File: config.mk
export PLATFORM = ihp-sg13g2
export DESIGN_NAME = sum_fifo
export DESIGN_NICKNAME = d
export VERILOG_FILES = /design/src/rtl/sum_fifo.sv
export SDC_FILE = /design/constraint.sdc
export NUM_CORES = 1
export LEC_CHECK = 0
export BUFFER_PORTS_ARGS = -buffer_cell sg13g2_buf_2
export CORE_MARGIN = 22
export CORE_UTILIZATION = 55
export DETAILED_ROUTE_END_ITERATION = 10
export PLACE_DENSITY = 0.8
export SLEW_MARGIN = 10
export SYNTH_ARGS = -nofsm -noshare
export SYNTH_HDL_FRONTEND = slang
export SYNTH_SLANG_ARGS = --single-unit
File: constraint.sdc
create_clock -name clk -period 2.4 [get_ports clk]
set_input_delay 0.6 -clock clk [delete_from_list [all_inputs] [get_ports clk]]
set_output_delay 0.6 -clock clk [all_outputs]
set_load 0.01 [all_outputs]
File: src/rtl/sum_fifo.sv
// sum_fifo: FIFO that stores the (optionally saturated) sum of two unsigned
// operands together with its carry bit. One-cycle registered read latency,
// sticky overflow/underflow error flags.
module sum_fifo #(
    parameter int N     = 32,
    parameter int DEPTH = 16,
    parameter bit SAT   = 1'b0
) (
    input  logic                   clk,
    input  logic                   rst,
    input  logic [N-1:0]           in0,
    input  logic [N-1:0]           in1,
    input  logic                   in_en,
    input  logic                   out_en,
    input  logic                   clr_err,
    output logic [N-1:0]           out,
    output logic                   out_carry,
    output logic                   out_valid,
    output logic                   full,
    output logic                   empty,
    output logic [$clog2(DEPTH):0] count,
    output logic                   ovf_err,
    output logic                   udf_err
);

    localparam int AW = $clog2(DEPTH);
    localparam int CW = AW + 1;
    localparam logic [CW-1:0] DEPTH_C = CW'(DEPTH);

    logic [N:0]    sum;
    logic [N-1:0]  word;
    logic [N:0]    mem [DEPTH];
    logic [AW-1:0] wr_ptr;
    logic [AW-1:0] rd_ptr;
    logic          wr_acc;
    logic          rd_acc;
    logic [CW-1:0] cnt_nxt;

    assign sum    = {1'b0, in0} + {1'b0, in1};
    assign wr_acc = in_en & ~full;
    assign rd_acc = out_en & ~empty;

    // Stored word: low N bits of the sum, or all-ones on carry in saturate mode
    always_comb begin
        word = sum[N-1:0];
        if (SAT && sum[N])
            word = '1;
    end

    // Next occupancy; simultaneous accepted read and write cancel out
    always_comb begin
        cnt_nxt = count;
        case ({wr_acc, rd_acc})
            2'b10:   cnt_nxt = count + CW'(1);
            2'b01:   cnt_nxt = count - CW'(1);
            default: cnt_nxt = count;
        endcase
    end

    // Storage array without reset so it maps onto inferred RAM
    always_ff @(posedge clk) begin
        if (wr_acc)
            mem[wr_ptr] <= {sum[N], word};
    end

    // Pointers, occupancy flags, read data register and sticky errors
    always_ff @(posedge clk or posedge rst) begin
        if (rst) begin
            wr_ptr    <= '0;
            rd_ptr    <= '0;
            count     <= '0;
            empty     <= 1'b1;
            full      <= 1'b0;
            out       <= '0;
            out_carry <= 1'b0;
            out_valid <= 1'b0;
            ovf_err   <= 1'b0;
            udf_err   <= 1'b0;
        end else begin
            if (wr_acc)
                wr_ptr <= wr_ptr + AW'(1);
            if (rd_acc) begin
                rd_ptr    <= rd_ptr + AW'(1);
                out       <= mem[rd_ptr][N-1:0];
                out_carry <= mem[rd_ptr][N];
            end
            out_valid <= rd_acc;
            count     <= cnt_nxt;
            full      <= (cnt_nxt == DEPTH_C);
            empty     <= (cnt_nxt == '0);
            // A new error in the clearing cycle wins over clr_err
            ovf_err   <= (in_en & full)   | (ovf_err & ~clr_err);
            udf_err   <= (out_en & empty) | (udf_err & ~clr_err);
        end
    end

endmodule

* Word level (Yosys, flattened, before mapping)
Memories as Yosys holds them, arrays and structs flattened. A register that Yosys moved wholly into a read port is not among the register bits.
Cells that the tools add are included.
** Word-level totals
- Register bits :: 18
- Latch bits :: 0
- Bits in writable memories :: 528
- Memory bits (read-only) :: 0
- Logic and storage cells :: 32
- Memories :: 1
** Operators by class
- Add/sub/neg operators :: 5
- Multipliers :: 0
- Divide/modulo/power cells :: 0
- Order comparisons :: 0
- Equality and inequality tests :: 3
- Shifts and indexed selects :: 0
- Multiplexer cells :: 3
- Bitwise operators :: 11
- Reduce and logical (&&, ||, !) cells :: 1
** Memories
- mem :: depth 16, width 33, rd ports 1, clocked after Yosys merged registers in 1, write ports 1, RTL line 32 : logic [N:0] mem [DEPTH];
** Operators with widths (count)
- adder 32 x 32 -> 33 bit :: 1
- one-hot mux 5 bit (2 select lines) :: 1
- adder 4 x 1 -> 4 bit (second input constant) :: 2
- AND 1 bit :: 6
- adder 5 x 1 -> 5 bit (second input constant) :: 1
- equality test 5 bit (second input constant) :: 1
- zero test 5 bit :: 1
- subtractor 5 x 1 -> 5 bit (second input constant) :: 1
- inverter 1 bit :: 3
- equality test 2 x 1 -> 1 bit (second input constant) :: 1
- equality test 2 bit (second input constant) :: 1
- 2-to-1 mux 1 bit :: 2
- bitwise OR 1 bit :: 2

* Logic depth before layout (Yosys ltp)
Gate-level depths: netlist of run 1.
- Depth in word-level cells :: 5
- Gate-level depth with buffers :: 15
- Mapped depth without buffers :: 10

* Worst setup path after synthesis of run 1
Ideal clock, no wire load.
- Kind :: input -> register
- From :: input port in0[8]
- To :: memory mem[10][28] in the netlist's numbering
- Arrival time :: 2119 ps
- Slack :: 151 ps
- Cell stages on the path :: 13
- Path through :: buf_2 xor2_1 o21ai_1 or3_1 o21ai_1 a21oi_2 nor4_2 o21ai_1 a21oi_2 mux2_1 buf_8 buf_8 o21ai_1
** On the way
- Word-level cells in the longest chain between the ends :: 1
** RTL lines
- from (decl) :: RTL line 11 : input logic [N-1:0] in0,
- adder 32 x 32 -> 33 bit :: RTL line 39 : assign sum = {1'b0, in0} + {1'b0, in1};
- to (decl) :: RTL line 32
Every way passes these cells.

* Worst setup path in the final report of run 1
- From :: input port in1[1]
- To :: memory mem[3][32] in the netlist's numbering
** On the way
- Word-level cells in the longest chain between the ends :: 1
** RTL lines
- from (decl) :: RTL line 12 : input logic [N-1:0] in1,
- adder 32 x 32 -> 33 bit :: RTL line 39
Every way passes these cells.

==> results of run 1 <==
per-layer routing:
| metal | vias to the layer above | GRT usage [%] | share of wire, % |
|---|---|---|---|
| Metal3 | 682 | 16.4 | 42 |
| Metal2 | 10334 | 28.2 | 54 |
| Metal1 | 10907 | - | - |
| Metal5 | - | 0 | 0.023 |
| Metal4 | 8 | 0.145 | 4.4 |
where the power goes:
part	internal (mW)	total [mW]	switching (mW)
sequential	19.1	20.7	1.61
clock	5.92	8.84	2.91
combinational	5.52	10.6	5.10
total	30.5	40.1	9.62
cell families (layout without fill, tap and decap cells):
kind of cell	count (synthesis)	count (layout)	synth area share [%]
muxes	199	199	13.4
buffers and inverters	340	655	5.49
xor gates and xnor gates	75	75	2.12
other	1	528	0.0141
AOI/OAI and AO/OA	667	667	12.0
and+or+nand+nor	774	774	11.8
DFF	579	579	55.2
sequential cells by signal (all words and copies together), names as in the netlist, 4 cells and up:
register / count
mem: 528
out: 32
count: 5
rd_ptr: 4
wr_ptr: 4
placed cells by master (no fill, tap or decap), types with 13 or more instances in the layout:
cell type and count:
a21o_1 15, a21oi_1 74, buf_1 293, buf_16 98
buf_2 172, buf_4 33, buf_8 32, dfrbpq_1 579
inv_1 27, mux2_1 34, mux4_1 165, nand2_1 543
nand3_1 19, nor2_1 84, nor3_1 34, o21ai_1 563
or2_1 33, or4_1 13, tiehi 528, xnor2_1 54
xor2_1 21
worst max-delay path by stage:
stage	start	slack (ns)	to
global placement	in0[1]	-0.06	mem[6][32]
CTS	in1[0]	0.26	mem[3][19]
detailed placement	in1[1]	-0.11	mem[3][32]
finish	in1[1]	0.22	mem[3][32]
floorplan	in0[8]	0.15	mem[10][28]
global route	in1[1]	0.11	mem[3][32]
through the flow:
stage | hold slack, ns | setup slack (ns) | util, % | area [um^2]
2_1_floorplan | 0.262 | 0.151 | - | 55300
3_3_place_gp | 0.271 | -0.0575 | 62.3 | 57500
3_5_place_dp | 0.276 | -0.106 | 62.3 | 57500
4_1_cts | 0.283 | 0.260 | 67.1 | 61900
5_1_grt | 0.291 | 0.113 | 67.1 | 61900
6_report | 0.279 | 0.215 | 67.1 | 61900
worst max-delay path, cell delays in order:
cell and delay, ns:
buf_2 0.07, nor2_1 0.06, o21ai_1 0.11, a221oi_1 0.22, or3_1 0.16, nand4_1 0.10
buf_2 0.11, a221oi_1 0.15, buf_2 0.14, a221oi_1 0.04, nand2b_1 0.13, o21ai_1 0.17
buf_8 0.13, buf_1 0.09, o21ai_1 0.07
layout make-up:
cell class	instances	area (um^2)
fill	3998	30400
sequential	579	28400
multi-input combinational	1715	20200
timing repair buffer	530	4920
clock buffer	98	4450
tie	528	3830
inverter	27	147
==> flow_summary.json, run 1 <==
{
  "status": "finished with violations",
  "violations": "fanout limit",
  "ys_ff_latch": 579,
  "tns_ns": 0,
  "nNetsFinal": 3540,
  "metal4_length_um": 4540,
  "arrival_ns": 2.38,
  "grt_usage_pct": 10.9,
  "vias": 21931,
  "start_util_pct": 55.7,
  "numCtsBuffers": 90,
  "core_mm2": 0.0923,
  "yosys_warnings": 1,
  "hp-class": "reg -> reg",
  "port_buffers": 111,
  "ff2ff_path_depth": 5,
  "leakagePower_nw": 2390,
  "synth_cells": 2635,
  "grt_remaining_overflow": 0,
  "cts_hold_buf": 0,
  "die_h_um": 350,
  "rows": 80,
  "hold_viol": 0,
  "root_buffer": "buf_16",
  "cp-end-kind": "flip-flop",
  "skew_ns": 0.00814,
  "syn2layout_area_growth_pct": 20.4,
  "worstHoldStart": "mem[0][5]",
  "synth.distinct_cells": 38,
  "slew_headroom_pct": 82.5,
  "worstPathMaxFanout": 4,
  "cts_resized": 0,
  "h-tree-depth": 4,
  "holdPathStages": 2,
  "io_pins": 112,
  "power.total_mw": 40.1,
  "grt_antenna_before_repair": 0,
  "maxCapViolCount": 0,
  "finalSetupViolCount": 0,
  "grt_pass1_vias": 21938,
  "fp.dieArea_mm2": 0.122,
  "synth_common_cells": "dfrbpq_1 (579), o21ai_1 (563), nand2_1 (543), buf_1 (264), mux4_1 (165)",
  "n_antenna_cell": 0,
  "min_period_ns": 2.18,
  "holdPathEnd": "mem[0][5]",
  "tightest_slew_ns": 0.440,
  "stdcell_count": 3477,
  "cts_setup_buffers": 0,
  "layout-drive-gt1-share_pct": 9.95,
  "firstDrtPassIters": 5,
  "crit_required_ns": 2.59,
  "synth_top_area_share_pct": 55.2,
  "synth.cell_area_mm2": 0.0514,
  "dp_cells": 3379,
  "postSynthAreaPerCell_um2": 19.5,
  "ys.flop_type": "dfrbpq_1",
  "drt_iter0_markers": 1346,
  "yosysMostFrequentCell": "dfrbpq_1",
  "reg2reg_slack_ns": 0.58,
  "critPathKind": "in -> reg",
  "viasPerCell": 6.31,
  "cts_sinks": 579,
  "wl_metal2_um": 56200,
  "cp-start-kind": "input port",
  "drc": 0,
  "cellPowerDensity_mw_per_mm2": 648,
  "die_w_um": 350,
  "ctsLongestPathBuffers": 3,
  "synthTopCellsByArea": "dfrbpq_1 (55%), mux4_1 (12%), o21ai_1 (9.9%), nand2_1 (7.7%), buf_1 (3.7%)",
  "rsz0062_at_grt": "no",
  "clkLatencyLatePin_ns": 0.33,
  "grt_max_degree": 17,
  "max_freq_ghz": 0.458,
  "drv_slew": 0,
  "r2r_start": "rd_ptr[0]",
  "ir_drop_mv": 16.0,
  "grt_first_pass_wirelength_um": 159000,
  "routed_wl_um": 104000,
  "finalCritPeriodShare_pct": 91.0,
  "dp_hpwl_um": 77800,
  "r2r-end": "out[3]",
  "clkSlewWorstSetupHoldPaths_ns": 0.02,
  "wl_metal3_um": 43400,
  "drt.antenna.violating_nets": 0,
  "fanout_violations": 1,
  "tap-cell-count": 0,
  "synth_top_area_cell": "dfrbpq_1",
  "yosysSeqAreaShare_pct": 55.2,
  "wl_per_cell_um": 30.0,
  "finalWeightedCongestion": 0.524,
  "cts_tree": "built"
}
Note: power is estimated with default switching activity, not from simulation.
==> run 2: changes to the inputs <==
CORE_UTILIZATION = 30   (was 55)
PLACE_DENSITY = 0.49   (was 0.8)
==> run 2 against run 1 <==
Net effect:
- the flow still finishes with violations (fanout limit)
- cell area increased by 1.7%
- sequential power about the same
- critical endpoint is now mem[1][31]
- routed wire length increased by 2.0%
- maximum frequency decreased by 0.94%
- critical path depth is 1 lower
- clock skew rose by 0.022 ns
- non-clock buffer count is 55 higher
- via count decreased by 8.2%
==> flow_summary.json, run 2 (synthesis results as in run 1) <==
{
  "status": "finished with violations",
  "violations": "fanout limit",
  "grt_first_pass_wirelength_um": 157000,
  "largest_reg_flops": 528,
  "dp_cells": 3434,
  "clkLatencyLatePin_ns": 0.36,
  "die_h_um": 458,
  "critPathMaxStageDelay_ns": 0.21,
  "leakagePower_nw": 7110,
  "path_cells": "buf_2 -> nand2_1 -> nand3_1 -> a221oi_1 -> or3_1 -> nand4_1 -> buf_2 -> a221oi_1 -> a221oi_1 -> nand2b_1 -> xnor2_1 -> buf_8 -> buf_8 -> o21ai_1",
  "dp_hpwl_um": 82400,
  "io_pins": 112,
  "tap-cell-count": 0,
  "register_area_mm2": 0.0284,
  "die_w_um": 458,
  "worstHoldStart": "mem[2][18]",
  "core_mm2": 0.170,
  "crit_buf_inv": 4,
  "p_clk_share_pct": 22.3,
  "cp-end-kind": "flip-flop",
  "viasPerCell": 5.70,
  "n_antenna_cell": 0,
  "finalCritPeriodShare_pct": 91.9,
  "layout-drive-gt1-share_pct": 11.6,
  "finalSetupViolCount": 0,
  "cp_top_family": "simple AND/OR/NAND/NOR gates",
  "worstPathMaxFanout": 8,
  "p_comb_share_pct": 26.6,
  "cts_setup_buffers": 0,
  "swShare_pct": 23.6,
  "syn2layout_area_growth_pct": 22.4,
  "cts_sinks": 579,
  "fillers": 10651,
  "final_common_cell": "dfrbpq_1",
  "r2r_start": "rd_ptr[0]",
  "cts_tree": "built",
  "maxCapViolCount": 0,
  "fanout_violations": 1,
  "post-place-ws_ns": -0.219,
  "clkSlewWorstSetupHoldPaths_ns": 0.02,
  "cellPowerDensity_mw_per_mm2": 638,
  "grt_max_degree": 17,
  "place_area_mm2": 0.0585,
  "rows": 109,
  "grt_usage_pct": 6.54,
  "crit_slowest_cell": "a221oi_1",
  "grt_remaining_overflow": 0,
  "root_buffer": "buf_16",
  "hold_viol": 0,
  "ctsLongestPathBuffers": 3,
  "routed_wl_um": 106000,
  "finalWeightedCongestion": 0.483,
  "min_period_ns": 2.21,
  "drt.antenna.violating_nets": 0,
  "p_switching_mw": 9.47,
  "cts_resized": 0,
  "skew_ns": 0.0302,
  "ir_drop_mv": 18.5,
  "vias": 20138,
  "cp-startpoint": "in0[4]",
  "port_buffers": 111,
  "cpMostUsedCell": "a221oi_1",
  "grt_pass1_vias": 21249,
  "start_util_pct": 30.2,
  "rsz0062_at_grt": "no",
  "nNetsFinal": 3595,
  "stdcell_count": 3532,
  "p_seq_share_pct": 51.1,
  "arrival_ns": 2.41,
  "layout_common_cells": "dfrbpq_1 (579), o21ai_1 (563), nand2_1 (543), tiehi (528), buf_1 (286)",
  "numCtsBuffers": 90,
  "grt_antenna_before_repair": 0,
  "wl_per_cell_um": 30.1,
  "slew_headroom_pct": 77.6,
  "multi_input_area_mm2": 0.0202,
  "power.total_mw": 40.2,
  "reg2reg_slack_ns": 0.61,
  "largestRegisters": "mem x528, out x32, count x5",
  "cell_internal_pwr_mw": 30.7,
  "worst_slack_ns": 0.194,
  "fp.dieArea_mm2": 0.210,
  "cts_hold_buf": 0,
  "postLayoutCellArea_mm2": 0.0630,
  "hp-class": "reg -> reg",
  "drc": 0,
  "crit_required_ns": 2.60,
  "regMostFlops": "mem",
  "critPathKind": "in -> reg",
  "drt_iter0_markers": 628,
  "cp-start-kind": "input port",
  "max_freq_ghz": 0.453,
  "h-tree-depth": 4,
  "drv_slew": 0,
  "firstDrtPassIters": 4,
  "tightest_slew_ns": 0.562
}
-- run 2: cell type report --
class,instances,area share [%]
clock buffers,98,7.06
flip-flops and latches,579,45.0
repair buffers,585,9.44
inverters,27,0.233
tie cells,528,6.09
multi-input cells,1715,32.1
-- run 2: final timing paths --
check / to / cells after the start
hold reg to reg: mem[2][18] / 2
setup reg to reg: out[25] / 5
setup / recovery: mem[1][31] / 14
hold / removal: mem[2][18] / 2
max in group asynchronous: rd_ptr[2] / 4
min in group asynchronous: out[27] / 2
-- run 2: worst min-delay path, delay by kind of cell, from the launching register on --
kind | cells | cell delay [ns]
AO/OA/AOI/OAI | 1 | 0.04
flip-flops | 1 | 0.17
AND/OR/NAND/NOR | 1 | 0.03
-- run 2: metrics by stage --
| stage | hold slack, ns | TNS (ns) | utilization [%] |
|---|---|---|---|
| final | 0.278 | 0 | 36.9 |
| after global routing | 0.291 | 0 | 36.9 |
| after CTS | 0.282 | 0 | 36.9 |
| after detailed placement | 0.275 | -16.30 | 34.3 |
| after global placement | 0.270 | -17.40 | 34.3 |
| after floorplan | 0.262 | 0 | - |
-- run 2: power groups by stage --
| stage | Combinational (mW) | Sequential [mW] | Clock [mW] |
|---|---|---|---|
| 2_1_floorplan | 7.75 | 20.1 | 0 |
| 3_3_place_gp | 10.8 | 20.7 | 0 |
| 3_5_place_dp | 10.9 | 20.7 | 0 |
| 4_1_cts | 10.9 | 20.6 | 9.11 |
| 5_1_grt | 11.8 | 20.9 | 9.48 |
| 6_report | 10.7 | 20.5 | 8.98 |
-- run 2: metal layers --
layer	global-route usage (%)	wire, um	part of all wire (%)
Metal5	0	0	0
Metal4	0	380	0.36
Metal2	14.5	54400	51
Metal3	11.8	51600	49
==> run 3: changes to the inputs <==
CELL_PAD_IN_SITES_DETAIL_PLACEMENT = 0   (was unset)
CELL_PAD_IN_SITES_GLOBAL_PLACEMENT = 1   (was unset)
PLACE_DENSITY = 0.56   (was 0.49)
==> run 3 against run 2 <==
Net effect:
- largest cell class unchanged
- clock power shrank 0.4%
- highest routed layer unchanged
- the run still ends with fanout limit unresolved
- sequential power is essentially flat
- clock skew shrank 0.020 ns
==> flow_summary.json, run 3 (synthesis results as in run 1) <==
{
  "r2r_start": "full",
  "cp-start-kind": "input port",
  "hp-class": "reg -> reg",
  "arrival_ns": 2.46,
  "dp_hpwl_um": 87100,
  "finalCritPeriodShare_pct": 93.1,
  "final_common_cell": "dfrbpq_1",
  "cts_tree": "built",
  "syn2layout_area_growth_pct": 23.0,
  "maxCapViolCount": 0,
  "fanout_violations": 1,
  "tns_ns": 0,
  "cts_setup_buffers": 0,
  "firstDrtPassIters": 4,
  "fillers": 10555,
  "status": "finished with violations",
  "ctsLongestPathBuffers": 3,
  "worst_slack_ns": 0.165,
  "cts_hold_buf": 0,
  "post-place-ws_ns": -0.253,
  "finalWeightedCongestion": 0.488,
  "max_freq_ghz": 0.448,
  "crit_slowest_cell": "a221oi_1",
  "largest_reg_flops": 528,
  "crit_required_ns": 2.62,
  "r2r-end": "mem[12][5]",
  "top_usage_layer": "Metal2",
  "cp-startpoint": "in0[1]",
  "drc": 0,
  "grt_antenna_before_repair": 0,
  "critPathCapture": "mem[14][31]",
  "violations": "fanout limit",
  "drt.antenna.violating_nets": 0,
  "skew_ns": 0.00998,
  "fp.dieArea_mm2": 0.210,
  "finalSetupViolCount": 0,
  "layout-drive-gt1-share_pct": 11.9,
  "tap-cell-count": 0,
  "worst_hold_slack_ns": 0.279,
  "ff2ff_path_depth": 8,
  "largestRegisters": "mem x528, out x32, count x5",
  "tightest_slew_ns": 0.494,
  "root_buffer": "buf_16",
  "cp.depth": 14,
  "crit_buf_inv": 4,
  "grt_pass1_vias": 21615,
  "hold_viol": 0,
  "start_util_pct": 30.2,
  "io_pins": 112,
  "grt_use_metal3_pct": 12.0,
  "path_cells": "buf_2 -> nor2_1 -> o21ai_1 -> a221oi_1 -> or3_1 -> nand4_1 -> buf_8 -> a221oi_1 -> a221oi_1 -> nand2b_1 -> buf_4 -> xnor2_1 -> buf_4 -> o21ai_1",
  "leakagePower_nw": 7120,
  "numCtsBuffers": 90,
  "viasPerCell": 5.78,
  "fin_util_pct": 37.1,
  "drt_iter0_markers": 716,
  "slew_headroom_pct": 80.3,
  "ir_drop_mv": 34.6,
  "rsz0062_at_grt": "no",
  "die_h_um": 458,
  "grt_use_metal4_pct": 0,
  "nNetsFinal": 3610,
  "cts_resized": 0,
  "h-tree-depth": 4,
  "n_antenna_cell": 0,
  "critPathMaxStageDelay_ns": 0.23,
  "vias": 20499,
  "cellPowerDensity_mw_per_mm2": 637,
  "wl_per_cell_um": 31.4,
  "grt_first_pass_wirelength_um": 165000,
  "regMostFlops": "mem",
  "min_period_ns": 2.23,
  "grt_remaining_overflow": 0,
  "worstPathMaxFanout": 7,
  "grt_usage_pct": 6.86,
  "reg2reg_slack_ns": 0.69,
  "clkLatencyLatePin_ns": 0.34,
  "layout_common_cells": "dfrbpq_1 (579), o21ai_1 (563), nand2_1 (543), tiehi (528), buf_1 (288)",
  "die_w_um": 458,
  "cp-end-kind": "flip-flop",
  "rows": 109,
  "port_buffers": 111,
  "cp_top_family": "compound AO/OA/AOI/OAI gates",
  "routed_wl_um": 111000,
  "clkSlewWorstSetupHoldPaths_ns": 0.02,
  "critPathKind": "in -> reg",
  "cpMostUsedCell": "a221oi_1",
  "core_mm2": 0.170,
  "cts_sinks": 579,
  "grt_max_degree": 17,
  "drv_slew": 0,
  "use_metal2_pct": 15.8
}
run 3: cell count changes in the layout (fill, tap and decap cells not counted):
cell,previous run,this run
buf_2,195,186
buf_8,55,60
buf_1,286,288
buf_4,46,63
run 3: worst min-delay path by stage:
stage / from / end / slack [ns] / cells past startpoint
final: mem[7][3] / mem[7][3] / 0.28 / 2
after global routing: mem[15][23] / mem[15][23] / 0.29 / 2
after CTS: mem[7][3] / mem[7][3] / 0.28 / 2
after detailed placement: mem[5][2] / mem[5][2] / 0.28 / 2
after global placement: mem[13][13] / mem[13][13] / 0.27 / 2
after floorplan: mem[13][32] / mem[13][32] / 0.26 / 2
run 3: final cells by class:
type,count,area (um^2),share of cell area (%)
Clock buffer,98,4450,7.03
Inverter,27,147,0.232
Multi-Input combinational cell,1715,20200,32.0
Sequential cell,579,28400,44.8
Tie cell,528,3830,6.06
Timing Repair Buffer,600,6240,9.87
run 3: worst register-to-register path, stage by stage (launching register included):
cell,delay [ns]
dfrbpq_1,0.19
nand2b_1,0.30
nor3_1,0.16
buf_1,0.19
nand3_1,0.19
buf_4,0.18
buf_4,0.11
buf_1,0.16
o21ai_1,0.12
run 3: routing by layer:
metal	vias up	routed length, um	share of wire [%]
Metal1	11038	-	-
Metal2	9340	58300	52
Metal3	121	52300	47
Metal4	0	717	0.64
Metal5	-	0	0
run 3: metrics by stage:
stage / total power, mW / area, um^2 / instances
floorplan: 27.8 / 55300 / 3162
global route: 42.3 / 63300 / 3547
detailed placement: 31.7 / 58800 / 3449
finish: 40.3 / 63300 / 3547
global placement: 31.5 / 58800 / 3449
CTS: 40.7 / 63300 / 3547
run 3: power by group:
part           switching [mW]  internal [mW]  total, mW
Sequential               1.52           19.1       20.6
Combinational            5.02           5.79       10.8
Clock                    3.01           5.93       8.94
Total                    9.55           30.8       40.3
